### src/rtl/alu_exec_if.sv
// Handshake and data bundle between the EX-stage controller and the ALU execution unit.
// The master side issues operations. The slave side returns results and status flags.
interface alu_exec_if #(
    parameter int unsigned WIDTH = 32
);
    logic             start;
    logic [3:0]       op;
    logic [WIDTH-1:0] a;
    logic [WIDTH-1:0] b;
    logic             busy;
    logic             done;
    logic [WIDTH-1:0] result;
    logic [WIDTH-1:0] hi;
    logic [WIDTH-1:0] lo;
    logic             zero;
    logic             overflow;
    logic             illegal;

    modport master (
        output start, op, a, b,
        input  busy, done, result, hi, lo, zero, overflow, illegal
    );

    modport slave (
        input  start, op, a, b,
        output busy, done, result, hi, lo, zero, overflow, illegal
    );
endinterface

### src/rtl/alu_exec_unit.sv
// EX-stage ALU: single-cycle logic/arith ops plus an iterative shift-add unsigned multiplier.
// A registered done pulse marks each completion; busy lets the controller stall during MULTU.
module alu_exec_unit #(
    parameter int unsigned WIDTH = 32
) (
    input  logic         clk,
    input  logic         rst,
    alu_exec_if.slave    bus
);
    localparam int unsigned CntW = $clog2(WIDTH + 1);

    localparam logic [3:0] OpAnd  = 4'b0000;
    localparam logic [3:0] OpOr   = 4'b0001;
    localparam logic [3:0] OpAdd  = 4'b0010;
    localparam logic [3:0] OpSub  = 4'b0110;
    localparam logic [3:0] OpSlt  = 4'b0111;
    localparam logic [3:0] OpNor  = 4'b1100;
    localparam logic [3:0] OpMulu = 4'b1000;

    typedef enum logic [0:0] {StIdle, StMul} state_e;

    state_e           state_q;
    logic             busy_q;
    logic             done_q;
    logic [WIDTH-1:0] result_q;
    logic [WIDTH-1:0] hi_q;
    logic [WIDTH-1:0] lo_q;
    logic             zero_q;
    logic             overflow_q;
    logic             illegal_q;
    logic [WIDTH-1:0] mcand_q;
    logic [WIDTH-1:0] mplier_q;
    logic [WIDTH-1:0] acc_q;
    logic [CntW-1:0]  count_q;

    logic [WIDTH-1:0] alu_res;
    logic             alu_ovf;
    logic             alu_ill;
    logic [WIDTH-1:0] b_neg;
    logic [WIDTH-1:0] sum;
    logic [WIDTH-1:0] diff;

    logic [WIDTH:0]   step_sum;
    logic [WIDTH-1:0] acc_nxt;
    logic [WIDTH-1:0] mplier_nxt;

    // Single-cycle datapath
    always_comb begin
        alu_res = '0;
        alu_ovf = 1'b0;
        alu_ill = 1'b0;
        b_neg   = ~bus.b + WIDTH'(1);
        sum     = bus.a + bus.b;
        diff    = bus.a + b_neg;
        case (bus.op)
            OpAnd: alu_res = bus.a & bus.b;
            OpOr:  alu_res = bus.a | bus.b;
            OpNor: alu_res = ~(bus.a | bus.b);
            OpAdd: begin
                alu_res = sum;
                alu_ovf = (bus.a[WIDTH-1] == bus.b[WIDTH-1]) &&
                          (sum[WIDTH-1] != bus.a[WIDTH-1]);
            end
            OpSub: begin
                alu_res = diff;
                alu_ovf = (bus.a[WIDTH-1] == b_neg[WIDTH-1]) &&
                          (diff[WIDTH-1] != bus.a[WIDTH-1]);
            end
            OpSlt: alu_res = {{(WIDTH-1){1'b0}}, ($signed(bus.a) < $signed(bus.b))};
            default: alu_ill = 1'b1;
        endcase
    end

    // One multiplier step: conditional add into the upper half, then shift {carry,acc,mplier} right
    always_comb begin
        step_sum   = mplier_q[0] ? ({1'b0, acc_q} + {1'b0, mcand_q}) : {1'b0, acc_q};
        acc_nxt    = step_sum[WIDTH:1];
        mplier_nxt = {step_sum[0], mplier_q[WIDTH-1:1]};
    end

    always_ff @(posedge clk) begin
        if (rst) begin
            state_q    <= StIdle;
            busy_q     <= 1'b0;
            done_q     <= 1'b0;
            result_q   <= '0;
            hi_q       <= '0;
            lo_q       <= '0;
            zero_q     <= 1'b0;
            overflow_q <= 1'b0;
            illegal_q  <= 1'b0;
            mcand_q    <= '0;
            mplier_q   <= '0;
            acc_q      <= '0;
            count_q    <= '0;
        end else begin
            done_q <= 1'b0;
            case (state_q)
                StIdle: begin
                    if (bus.start) begin
                        if (bus.op == OpMulu) begin
                            mcand_q  <= bus.a;
                            mplier_q <= bus.b;
                            acc_q    <= '0;
                            count_q  <= '0;
                            busy_q   <= 1'b1;
                            state_q  <= StMul;
                        end else begin
                            result_q   <= alu_res;
                            zero_q     <= (alu_res == '0);
                            overflow_q <= alu_ovf;
                            illegal_q  <= alu_ill;
                            done_q     <= 1'b1;
                        end
                    end
                end
                StMul: begin
                    acc_q    <= acc_nxt;
                    mplier_q <= mplier_nxt;
                    count_q  <= count_q + CntW'(1);
                    if (count_q == CntW'(WIDTH - 1)) begin
                        hi_q       <= acc_nxt;
                        lo_q       <= mplier_nxt;
                        result_q   <= mplier_nxt;
                        zero_q     <= (mplier_nxt == '0);
                        overflow_q <= 1'b0;
                        illegal_q  <= 1'b0;
                        done_q     <= 1'b1;
                        busy_q     <= 1'b0;
                        state_q    <= StIdle;
                    end
                end
                default: state_q <= StIdle;
            endcase
        end
    end

    assign bus.busy     = busy_q;
    assign bus.done     = done_q;
    assign bus.result   = result_q;
    assign bus.hi       = hi_q;
    assign bus.lo       = lo_q;
    assign bus.zero     = zero_q;
    assign bus.overflow = overflow_q;
    assign bus.illegal  = illegal_q;
endmodule

### src/flat_wrapper.sv
// flat-port wrapper written by rule: the top's interface ports become plain ports
module alu_exec_unit_flat 
#(
    parameter int unsigned WIDTH = 32
)
  (clk, rst, bus_start, bus_op, bus_a, bus_b, bus_busy, bus_done, bus_result, bus_hi, bus_lo, bus_zero, bus_overflow, bus_illegal);
  alu_exec_if #(.WIDTH(WIDTH)) bus_i ();
  input  logic clk;
  input  logic rst;
  input wire logic [$bits(bus_i.start)-1:0] bus_start;
  input wire logic [$bits(bus_i.op)-1:0] bus_op;
  input wire logic [$bits(bus_i.a)-1:0] bus_a;
  input wire logic [$bits(bus_i.b)-1:0] bus_b;
  output wire logic [$bits(bus_i.busy)-1:0] bus_busy;
  output wire logic [$bits(bus_i.done)-1:0] bus_done;
  output wire logic [$bits(bus_i.result)-1:0] bus_result;
  output wire logic [$bits(bus_i.hi)-1:0] bus_hi;
  output wire logic [$bits(bus_i.lo)-1:0] bus_lo;
  output wire logic [$bits(bus_i.zero)-1:0] bus_zero;
  output wire logic [$bits(bus_i.overflow)-1:0] bus_overflow;
  output wire logic [$bits(bus_i.illegal)-1:0] bus_illegal;
  assign bus_i.start = bus_start;
  assign bus_i.op = bus_op;
  assign bus_i.a = bus_a;
  assign bus_i.b = bus_b;
  assign bus_busy = bus_i.busy;
  assign bus_done = bus_i.done;
  assign bus_result = bus_i.result;
  assign bus_hi = bus_i.hi;
  assign bus_lo = bus_i.lo;
  assign bus_zero = bus_i.zero;
  assign bus_overflow = bus_i.overflow;
  assign bus_illegal = bus_i.illegal;
  alu_exec_unit #(.WIDTH(WIDTH)) u_core (.clk(clk), .rst(rst), .bus(bus_i));
endmodule
### config.mk
export PLATFORM = ihp-sg13g2
export DESIGN_NAME = alu_exec_unit_flat
export DESIGN_NICKNAME = d
export VERILOG_FILES = /design/src/rtl/alu_exec_if.sv /design/src/rtl/alu_exec_unit.sv /design/src/flat_wrapper.sv
export SDC_FILE = /design/constraint.sdc
export NUM_CORES = 1
export LEC_CHECK = 0
export BUFFER_PORTS_ARGS = -buffer_cell sg13g2_buf_2
export CORE_MARGIN = 25
export CORE_UTILIZATION = 40
export CTS_CLUSTER_SIZE = 6
export DETAILED_ROUTE_END_ITERATION = 8
export GPL_TIMING_DRIVEN = 0
export MAX_ROUTING_LAYER = Metal4
export PLACE_DENSITY = 0.69
export SLEW_MARGIN = 30
export SYNTH_ARGS = -nofsm -noshare
export SYNTH_HDL_FRONTEND = slang
export SYNTH_SLANG_ARGS = --single-unit
### constraint.sdc
create_clock -name clk -period 2.7 [get_ports clk]
set_input_delay 0.135 -clock clk [delete_from_list [all_inputs] [get_ports clk]]
set_output_delay 0.135 -clock clk [all_outputs]
set_load 0.01 [all_outputs]
# After elaboration in Yosys (flattened, before gate mapping)
# Cells that the tools add are included.
[word_totals]
inputBits = 71
reg_bits = 204
wordCells = 89
[classes]
addsub = 5
n_bitwise = 5
n_eq_ne = 15
muxes = 39
n_lt_le_gt_ge = 1
n_reduce_logical = 11
[ops]
columns = ["operator", "n"]
rows = [
  ["32-bit 2-to-1 mux", 7],
  ["32-bit one-hot mux with 2 select lines", 3],
  ["32-bit one-hot mux with 6 select lines", 1],
  ["32-bit adder", 2],
  ["32-bit zero test", 2],
  ["32-bit NOT", 2],
  ["32-bit by 32-bit adder with 33-bit output", 1],
  ["33-bit 2-to-1 mux", 1],
  ["32-bit by 1-bit adder with 32-bit output, second input constant", 1],
  ["32-bit bitwise AND", 1],
  ["32-bit less-than comparator", 1],
  ["32-bit OR", 1],
  ["1-bit 2-to-1 mux", 17],
  ["1-bit one-hot mux with 2 select lines", 7],
  ["6-bit 2-to-1 mux", 2],
  ["6-bit one-hot mux with 2 select lines", 1],
  ["3-bit AND reduction", 3],
  ["4-bit by 3-bit equality test with 1-bit output, second input constant", 2],
  ["4-bit equality test, second input constant", 2],
  ["6-bit by 1-bit adder with 6-bit output, second input constant", 1],
  ["6-bit by 5-bit equality test with 1-bit output, second input constant", 1],
  ["2-bit inequality test, second input constant", 3],
  ["6-bit OR reduction", 1],
  ["4-bit by 1-bit equality test with 1-bit output, second input constant", 1],
  ["other kinds (8)", 12],
]

# Depth between registers and ports, before layout
# Gate-level depths: netlist of run 1.
[depth]
depth_word = 9
depth_mapped = 23
ltp_nobuf = 17

# Worst setup path after synthesis of run 1
# No wires, ideal clock.
[synth_timing]
kind = "input to register"
from = "input port bus_b[8]"
to = "register u_core.zero_q, in the netlist u_core.bus.zero"
path_buffers = 4
setup_slack_ns = -0.012
required_ns = 2.571
arrival_time_ns = 2.582
cell_stages = 21
path_cell_list = "buf_4 nor3_2 nand4_1 buf_2 nor4_2 buf_8 nand2_2 or3_1 buf_4 nand2_2 or2_2 nand3_1 a221oi_1 nor3_1 a221oi_1 a21oi_2 xnor2_1 a221oi_1 nand4_1 or4_1 o21ai_1"
[synth_between]
elab_chain_len = 8
elab_cells_between_ends = 13
classes_between = "add/sub (3); order compare (1); mux (4); bitwise (4); reduce/logical (1)"
[synth_rtl]
columns = ["item", "line", "source"]
rows = [
  ["start, declared", "flat_wrapper.sv:13", "input wire logic [$bits(bus_i.b)-1:0] bus_b;"],
  ["32-bit NOT", "alu_exec_unit.sv:52", "b_neg = ~bus.b + WIDTH'(1);"],
  ["32-bit by 1-bit adder with 32-bit output", "alu_exec_unit.sv:52", ""],
  ["32-bit adder", "alu_exec_unit.sv:54", "diff = bus.a + b_neg;"],
  ["32-bit one-hot mux with 6 select lines (*)", "alu_exec_unit.sv:55", "case (bus.op)"],
  ["32-bit zero test (*)", "alu_exec_unit.sv:110", "zero_q <= (alu_res == '0);"],
  ["1-bit 2-to-1 mux (*)", "alu_exec_unit.sv:101", "if (bus.op == OpMulu) begin"],
  ["1-bit 2-to-1 mux (*)", "alu_exec_unit.sv:100", "if (bus.start) begin"],
  ["1-bit one-hot mux with 2 select lines (*)", "alu_exec_unit.sv:98", "case (state_q)"],
  ["end signal, assigned", "alu_exec_unit.sv:110", ""],
  ["end signal, assigned", "alu_exec_unit.sv:125", "zero_q <= (mplier_nxt == '0);"],
  ["end, declared", "alu_exec_unit.sv:28", "logic zero_q;"],
]
# Mark *: on every way between the ends. The rest lies on a longest branch, timed or not. The select of a mux whose other input is x is not followed.
# A chain may end at the register's enable or synchronous reset.

# Worst setup path after layout of run 1
[layout_timing]
from = "input port bus_b[1]"
to = "register u_core.zero_q, in the netlist u_core.bus.zero"
# Same word-level chain as after synthesis.

==> impl_metrics.tcl, run 1 <==
set metrics [dict create \
    multi_input_area_um2 19200 \
    period_minus_slack_ps 3020 \
    crit_required_ps 2830 \
    critical_path.max_stage_delay_ps 230 \
    final_nets 3316 \
    r2r-start "u_core.count_q[1]" \
    htreeDepth 3 \
    drt-metal2-wl_mm 47.9 \
    core_region_area_um2 78900 \
    diodes 0 \
    die_w_um 333 \
    tns_ps -1400 \
    cts_root_buf "buf_16" \
    clk_path_buf_depth 3 \
    status "finished with violations" \
    grt_overflow 0 \
    dpl.hpwl_mm 83.3 \
    worst_setup_path_end_kind "flip-flop" \
    yosys.area_share.simple_pct 29.3 \
    postSynthAreaPerCell_um2 12.3 \
    wirelength_mm 103 \
    p_leak_nw 2650 \
    via_count 20955 \
    postRouteAntennaNets 0 \
    clock.fmax_mhz 331 \
    synth.area.mux_share_pct 1.02 \
    grt_pass1_vias 19476 \
    layout-drive-gt1-share_pct 12.2 \
    worstHoldPathType "primary input to flip-flop" \
    grt_pass1_wl_mm 147 \
    crit_path_max_fanout 7 \
    route.detailed.drc 0 \
    final_cell_mix "518 x buf_1, 368 x nand2_1, 283 x a21oi_1, 258 x nor2_1, 227 x o21ai_1" \
    metal4_length_mm 10.5 \
    worstHoldEndpoint "u_core.mcand_q[1]" \
    rsz0062_at_grt "true" \
    fin_skew_ps 5.83 \
    drt-pass1-iter-count 5 \
    finalSetupViolations 13 \
    vias_per_cell 6.45 \
    hold_buffers 0 \
    hold-path-cell-count 3 \
    grt_max_degree 9 \
    initial_utilization_pct 40.5 \
    vdd_drop_max_v 0.0105 \
    critical_path_depth 25 \
    ys_seq_area_share_pct 31.3 \
    finalPower_mw 9.15 \
    gp_congestion 0.644 \
    clk_pin_slew_ps 20 \
    crit_family "simple AND/OR/NAND/NOR gates" \
    setup_slack_ps -321 \
    wl_per_cell_um 31.6 \
    synth-seq-cells 204 \
    cp.arrival_ps 3150 \
    wl_metal3_mm 44.1 \
    ys_warn_count 1 \
    timing.critical_path.buf_inv 8 \
    antenna_found_initial 0 \
    drv_fanout 0 \
    cts_tree "done" \
    die_area_um2 111000 \
    layout_commonest_cell "buf_1" \
    post-route-period-util_pct 112 \
    synth_comb_area_leader "simple AND/OR/NAND/NOR gates" \
    seq_area_um2 10000 \
    slowest_stage "nor4_2" \
    pwr_density_cell_nw_per_um2 229 \
    cts_buffers 43 \
    synth_xor_area_share_pct 7.08 \
    cap_violations 0 \
    rr_worst_depth 20 \
    violations "negative setup slack" \
    drv_slew 0 \
    fillers 4711 \
    insertion_delay_ps 260 \
    io_pins 172 \
    port-buffer-count 121 \
    worstMarginPinSlew_ps 382 \
    drtIter0Drc 1775 \
    cts_num_sinks 204 \
    synth_compound_area_share_pct 21.2 \
    syn2layout_area_growth_pct 24.8 \
    grt_usage_pct 15.9 \
    r2r_slack_ps -260 \
    r2r_end "u_core.bus.zero" \
    hold_path_startpoint "bus_a[1]" \
    num_rows 74 \
    dieHeight_um 333 \
    highest_layer "Metal4" \
    hold_viol 0 \
    tap_cells 0 \
    syn_inst 2591 \
    slew_headroom_pct 84.8 \
    worstSetupStartpointType "primary input" \
    critPathKind "primary input to flip-flop" \
    yosys.cell_types.count 37 \
    synth_area_um2 32000 \
]
==> worst max-delay path by stage <==
stage / slack, ps / to / from
3_5_place_dp: -1100 / u_core.bus.zero / bus_b[8]
4_1_cts: -230 / u_core.bus.zero / bus_b[0]
2_1_floorplan: 8 / u_core.bus.zero / bus_b[8]
6_report: -320 / u_core.bus.zero / bus_b[1]
3_3_place_gp: -750 / u_core.bus.zero / bus_b[2]
5_1_grt: -460 / u_core.bus.zero / bus_b[1]
==> metal layers <==
layer,vias up,track usage [%]
Metal1,10023,-
Metal2,9569,27.9
Metal3,1363,17.8
Metal4,0,1.52
Metal5,-,-
==> final cells by class <==
type	count	share of cell area [%]
Buffer	331	7.07
Clock buffer	49	5.57
Inverter	69	0.946
Multi-Input combinational cell	1966	48.1
Sequential cell	204	25.1
Tie cell	204	3.71
Timing Repair Buffer	426	9.58
==> cell families (layout without fill, tap and decap cells) <==
| group | count (synthesis) | after routing |
|---|---|---|
| AO/OA/AOI/OAI | 685 | 685 |
| XOR/XNOR | 156 | 156 |
| flip-flops | 204 | 204 |
| AND/OR/NAND/NOR | 1107 | 1107 |
| buffers and inverters | 420 | 875 |
| multiplexers | 18 | 18 |
| other | 1 | 204 |
==> power breakdown <==
group	switching, mW	internal (mW)	total [mW]
combinational	0.768	0.462	1.23
clock	1.11	2.63	3.75
sequential	0.0230	4.15	4.17
total	1.90	7.24	9.15
==> sequential cells by signal, summed over array words and instances, names as in the netlist <==
register and cells:
u_core.acc_q 32, u_core.bus.result 32, u_core.mcand_q 32, u_core.bus.busy 1
u_core.bus.overflow 1, u_core.bus.hi 32, u_core.bus.illegal 1, u_core.count_q 6
u_core.mplier_q 32, u_core.bus.lo 32, u_core.bus.zero 1, u_core.state_q 1
u_core.bus.done 1
==> repair_timing <==
action                                 4_1_cts  5_1_grt
setup endpoints to repair                   24       34
endpoints found under the hold margin        0        0
cloned                                       0        0
pin swaps                                   87       95
gates resized for setup                     79       85
setup buffers                               75       61
==> cells in the mapped netlist <==
library cell    n  area (µm²)
or2_1          37         336
and3_1          8         102
o21ai_1       227        2060
nand4_1        35         381
inv_2           1        7.26
inv_1          68         370
a21o_1         31         394
nor2b_1        43         390
buf_8           7         165
xnor2_1       100        1450
a22oi_1        66         716
nor3_2          6        98.0
nand3b_1       15         191
nor2_1        267        1940
mux2_1         18         327
buf_2          36         327
or2_2           1        10.9
buf_1         290        2100
nand2b_1       29         263
and2_1         64         581
nor3_1         62         562
nand2_2         4        43.5
tiehi           1        7.26
a221oi_1       51         740
a21oi_1       302        2740
or4_1           7         102
nand2_1       375        2720
nor4_1         39         425
a21oi_2         8         116
or3_1          12         152
xor2_1         56         813
buf_4          18         261
nor2_2          7        76.2
nand3_1        84         762
dfrbpq_1      204        9990
nor4_2          9         196
and4_1          3        43.5
==> metrics by stage <==
step	instances	instance area [µm²]	worst slack [ps]	hold WS [ps]	util, %
after detailed placement	3087	35800	-1100	288	45.3
final	3249	39900	-321	52.9	50.5
after floorplan	2794	33400	7.94	278	-
after CTS	3205	39000	-227	27.6	49.4
after global placement	2915	34500	-748	290	43.7
after global routing	3249	39900	-459	33.7	50.5
==> worst min-delay path, cell delays in order <==
cell and delay (ps):
buf_8 60, nand2_1 30, a21oi_1 50
No activity file was read; power rests on OpenSTA's default activity.
==> run 2: changes to the inputs <==
--- a/config.mk
+++ b/config.mk
@@ -12,7 +12,7 @@
 export DETAILED_ROUTE_END_ITERATION = 8
 export GPL_TIMING_DRIVEN = 0
 export MAX_ROUTING_LAYER = Metal4
-export PLACE_DENSITY = 0.69
+export PLACE_DENSITY = 0.66
 export SLEW_MARGIN = 30
 export SYNTH_ARGS = -nofsm -noshare
 export SYNTH_HDL_FRONTEND = slang
==> constraint.sdc (replaced) <==
create_clock -name clk -period 3.2 [get_ports clk]
set_input_delay 0.16 -clock clk [delete_from_list [all_inputs] [get_ports clk]]
set_output_delay 0.16 -clock clk [all_outputs]
set_load 0.01 [all_outputs]
==> run 2 against run 1 <==
  * The run now ends clean
  * First-iteration DRC count up 3.0%
  * Sequential power decreased by 16%
  * Design area is 3.1% lower
  * Non-clock buffer count decreased by 66
  * Via count is 1.6% lower
  * Core utilization shrank 1.5 points
  * Clock skew up 2.4 ps
  * Global-route usage about the same
  * Largest power group unchanged
==> impl_metrics.tcl, run 2 (synthesis gave the netlist of run 1 again) <==
set metrics [dict create \
    final_area_um2 38700 \
    port-buffer-count 121 \
    layout-drive-gt1-share_pct 9.68 \
    grt.busiest_layer "Metal2" \
    die_w_um 333 \
    layout_commonest_cell "buf_1" \
    metal2_usage_pct 28.4 \
    cts_tree "done" \
    cap_violations 0 \
    worstHoldPathType "primary input to flip-flop" \
    grtUsagemetal3_pct 17.9 \
    cts_root_buf "buf_16" \
    drt-pass1-iter-count 5 \
    worst_setup_path_end_kind "flip-flop" \
    fillers 4837 \
    wl_per_cell_um 31.8 \
    dieHeight_um 333 \
    post-route-period-util_pct 97.2 \
    initial_utilization_pct 40.5 \
    pwr_density_cell_nw_per_um2 198 \
    grt_pass1_vias 19436 \
    crit_required_ps 3330 \
    grt_pass1_wl_mm 148 \
    gp_congestion 0.643 \
    vdd_drop_max_v 0.00785 \
    hold_buffers 0 \
    seq_area_um2 9990 \
    drv_fanout 0 \
    cts_num_sinks 204 \
    hold_viol 0 \
    postPlaceCellArea_um2 35800 \
    cp.arrival_ps 3240 \
    wirelength_mm 101 \
    tap_cells 0 \
    antenna_found_initial 0 \
    insertion_delay_ps 260 \
    clk_path_buf_depth 3 \
    fin_skew_ps 8.26 \
    status "complete, no violations" \
    route.detailed.drc 0 \
    postRouteAntennaNets 0 \
    syn2layout_area_growth_pct 21.0 \
    vias_per_cell 6.48 \
    critPathKind "primary input to flip-flop" \
    io_pins 172 \
    slew_headroom_pct 83.0 \
    dpl.hpwl_mm 84.0 \
    clock.fmax_mhz 321 \
    grt_max_degree 9 \
    worstMarginPinSlew_ps 427 \
    drtIter0Drc 1829 \
    p_leak_nw 2690 \
    groute.layer.metal4.usage_pct 1.08 \
    die_area_um2 111000 \
    final_cell_mix "490 x buf_1, 375 x nand2_1, 296 x a21oi_1, 267 x nor2_1, 227 x o21ai_1" \
    finalSetupViolations 0 \
    htreeDepth 3 \
    multi_input_area_um2 18900 \
    via_count 20616 \
    grt_usage_pct 15.9 \
    tns_ps 0 \
    worstSetupStartpointType "primary input" \
    final_nets 3250 \
    drv_slew 0 \
    num_rows 74 \
    crit_path_max_fanout 8 \
    rsz0062_at_grt "true" \
    core_region_area_um2 78900 \
    cts_buffers 43 \
    diodes 0 \
    grt_overflow 0 \
    period_minus_slack_ps 3110 \
    clk_pin_slew_ps 20 \
]
==> run 2: final cells by class <==
type | instances | area share, %
multi-input cells | 1966 | 48.9
flip-flops and latches | 204 | 25.8
plain buffers | 351 | 7.49
repair buffers | 340 | 7.25
clock buffers | 49 | 5.75
tie cells | 204 | 3.83
inverters | 69 | 0.976
==> run 2: power breakdown <==
part	total (mW)	internal (mW)	switching, mW
clock network	3.18	2.22	0.954
registers	3.52	3.50	0.0180
logic	0.970	0.344	0.626
total	7.67	6.06	1.60
==> run 2: repair_timing <==
item	CTS	global route
setup buffers	12	35
resized for setup	7	43
pin swaps	9	44
endpoints found under the setup margin	4	10
==> run 2: path summary, 6_finish.rpt <==
path | startpoint | end | slack, ps | depth (start not counted)
worst min register to register | u_core.bus.hi[30] | u_core.bus.hi[30] | 290 | 2
worst min-delay path | bus_a[1] | u_core.mcand_q[1] | 80 | 3
worst max register to register | u_core.count_q[1] | u_core.bus.zero | 210 | 20
worst max-delay path | bus_b[2] | u_core.bus.zero | 90 | 26
==> run 2: per-stage QoR <==
step	hold slack (ps)	worst slack, ps	total power, mW	instances	util, %
2_1_floorplan	278	463	4.15	2794	-
3_3_place_gp	290	-291	4.37	2915	43.7
3_5_place_dp	289	-674	4.44	3087	45.3
4_1_cts	53.4	7.73	7.60	3148	48.3
5_1_grt	72.1	-71.9	7.84	3183	49.0
6_report	82.5	88.6	7.67	3183	49.0
==> run 2: worst max-delay path, cell delays in order <==
cell and delay [ps]:
buf_2 70, nor3_2 100, buf_4 130, and4_1 180, buf_8 90, buf_8 80, and3_1 130, buf_8 90
buf_8 80, nand4_1 120, o21ai_1 130, nor3_2 80, nor4_2 250, a21oi_2 80, a21oi_2 110, buf_8 110
nand2_1 60, a221oi_1 150, buf_2 120, a21oi_2 70, buf_1 90, o21ai_1 120, nand3_1 100, a221oi_1 230
nand4_1 210, o21ai_1 120
==> run 2: per-layer routing <==
layer	vias up	wire, µm
Metal1	9889	-
Metal5	-	0
Metal4	0	9490
Metal2	9448	47900
Metal3	1279	43800
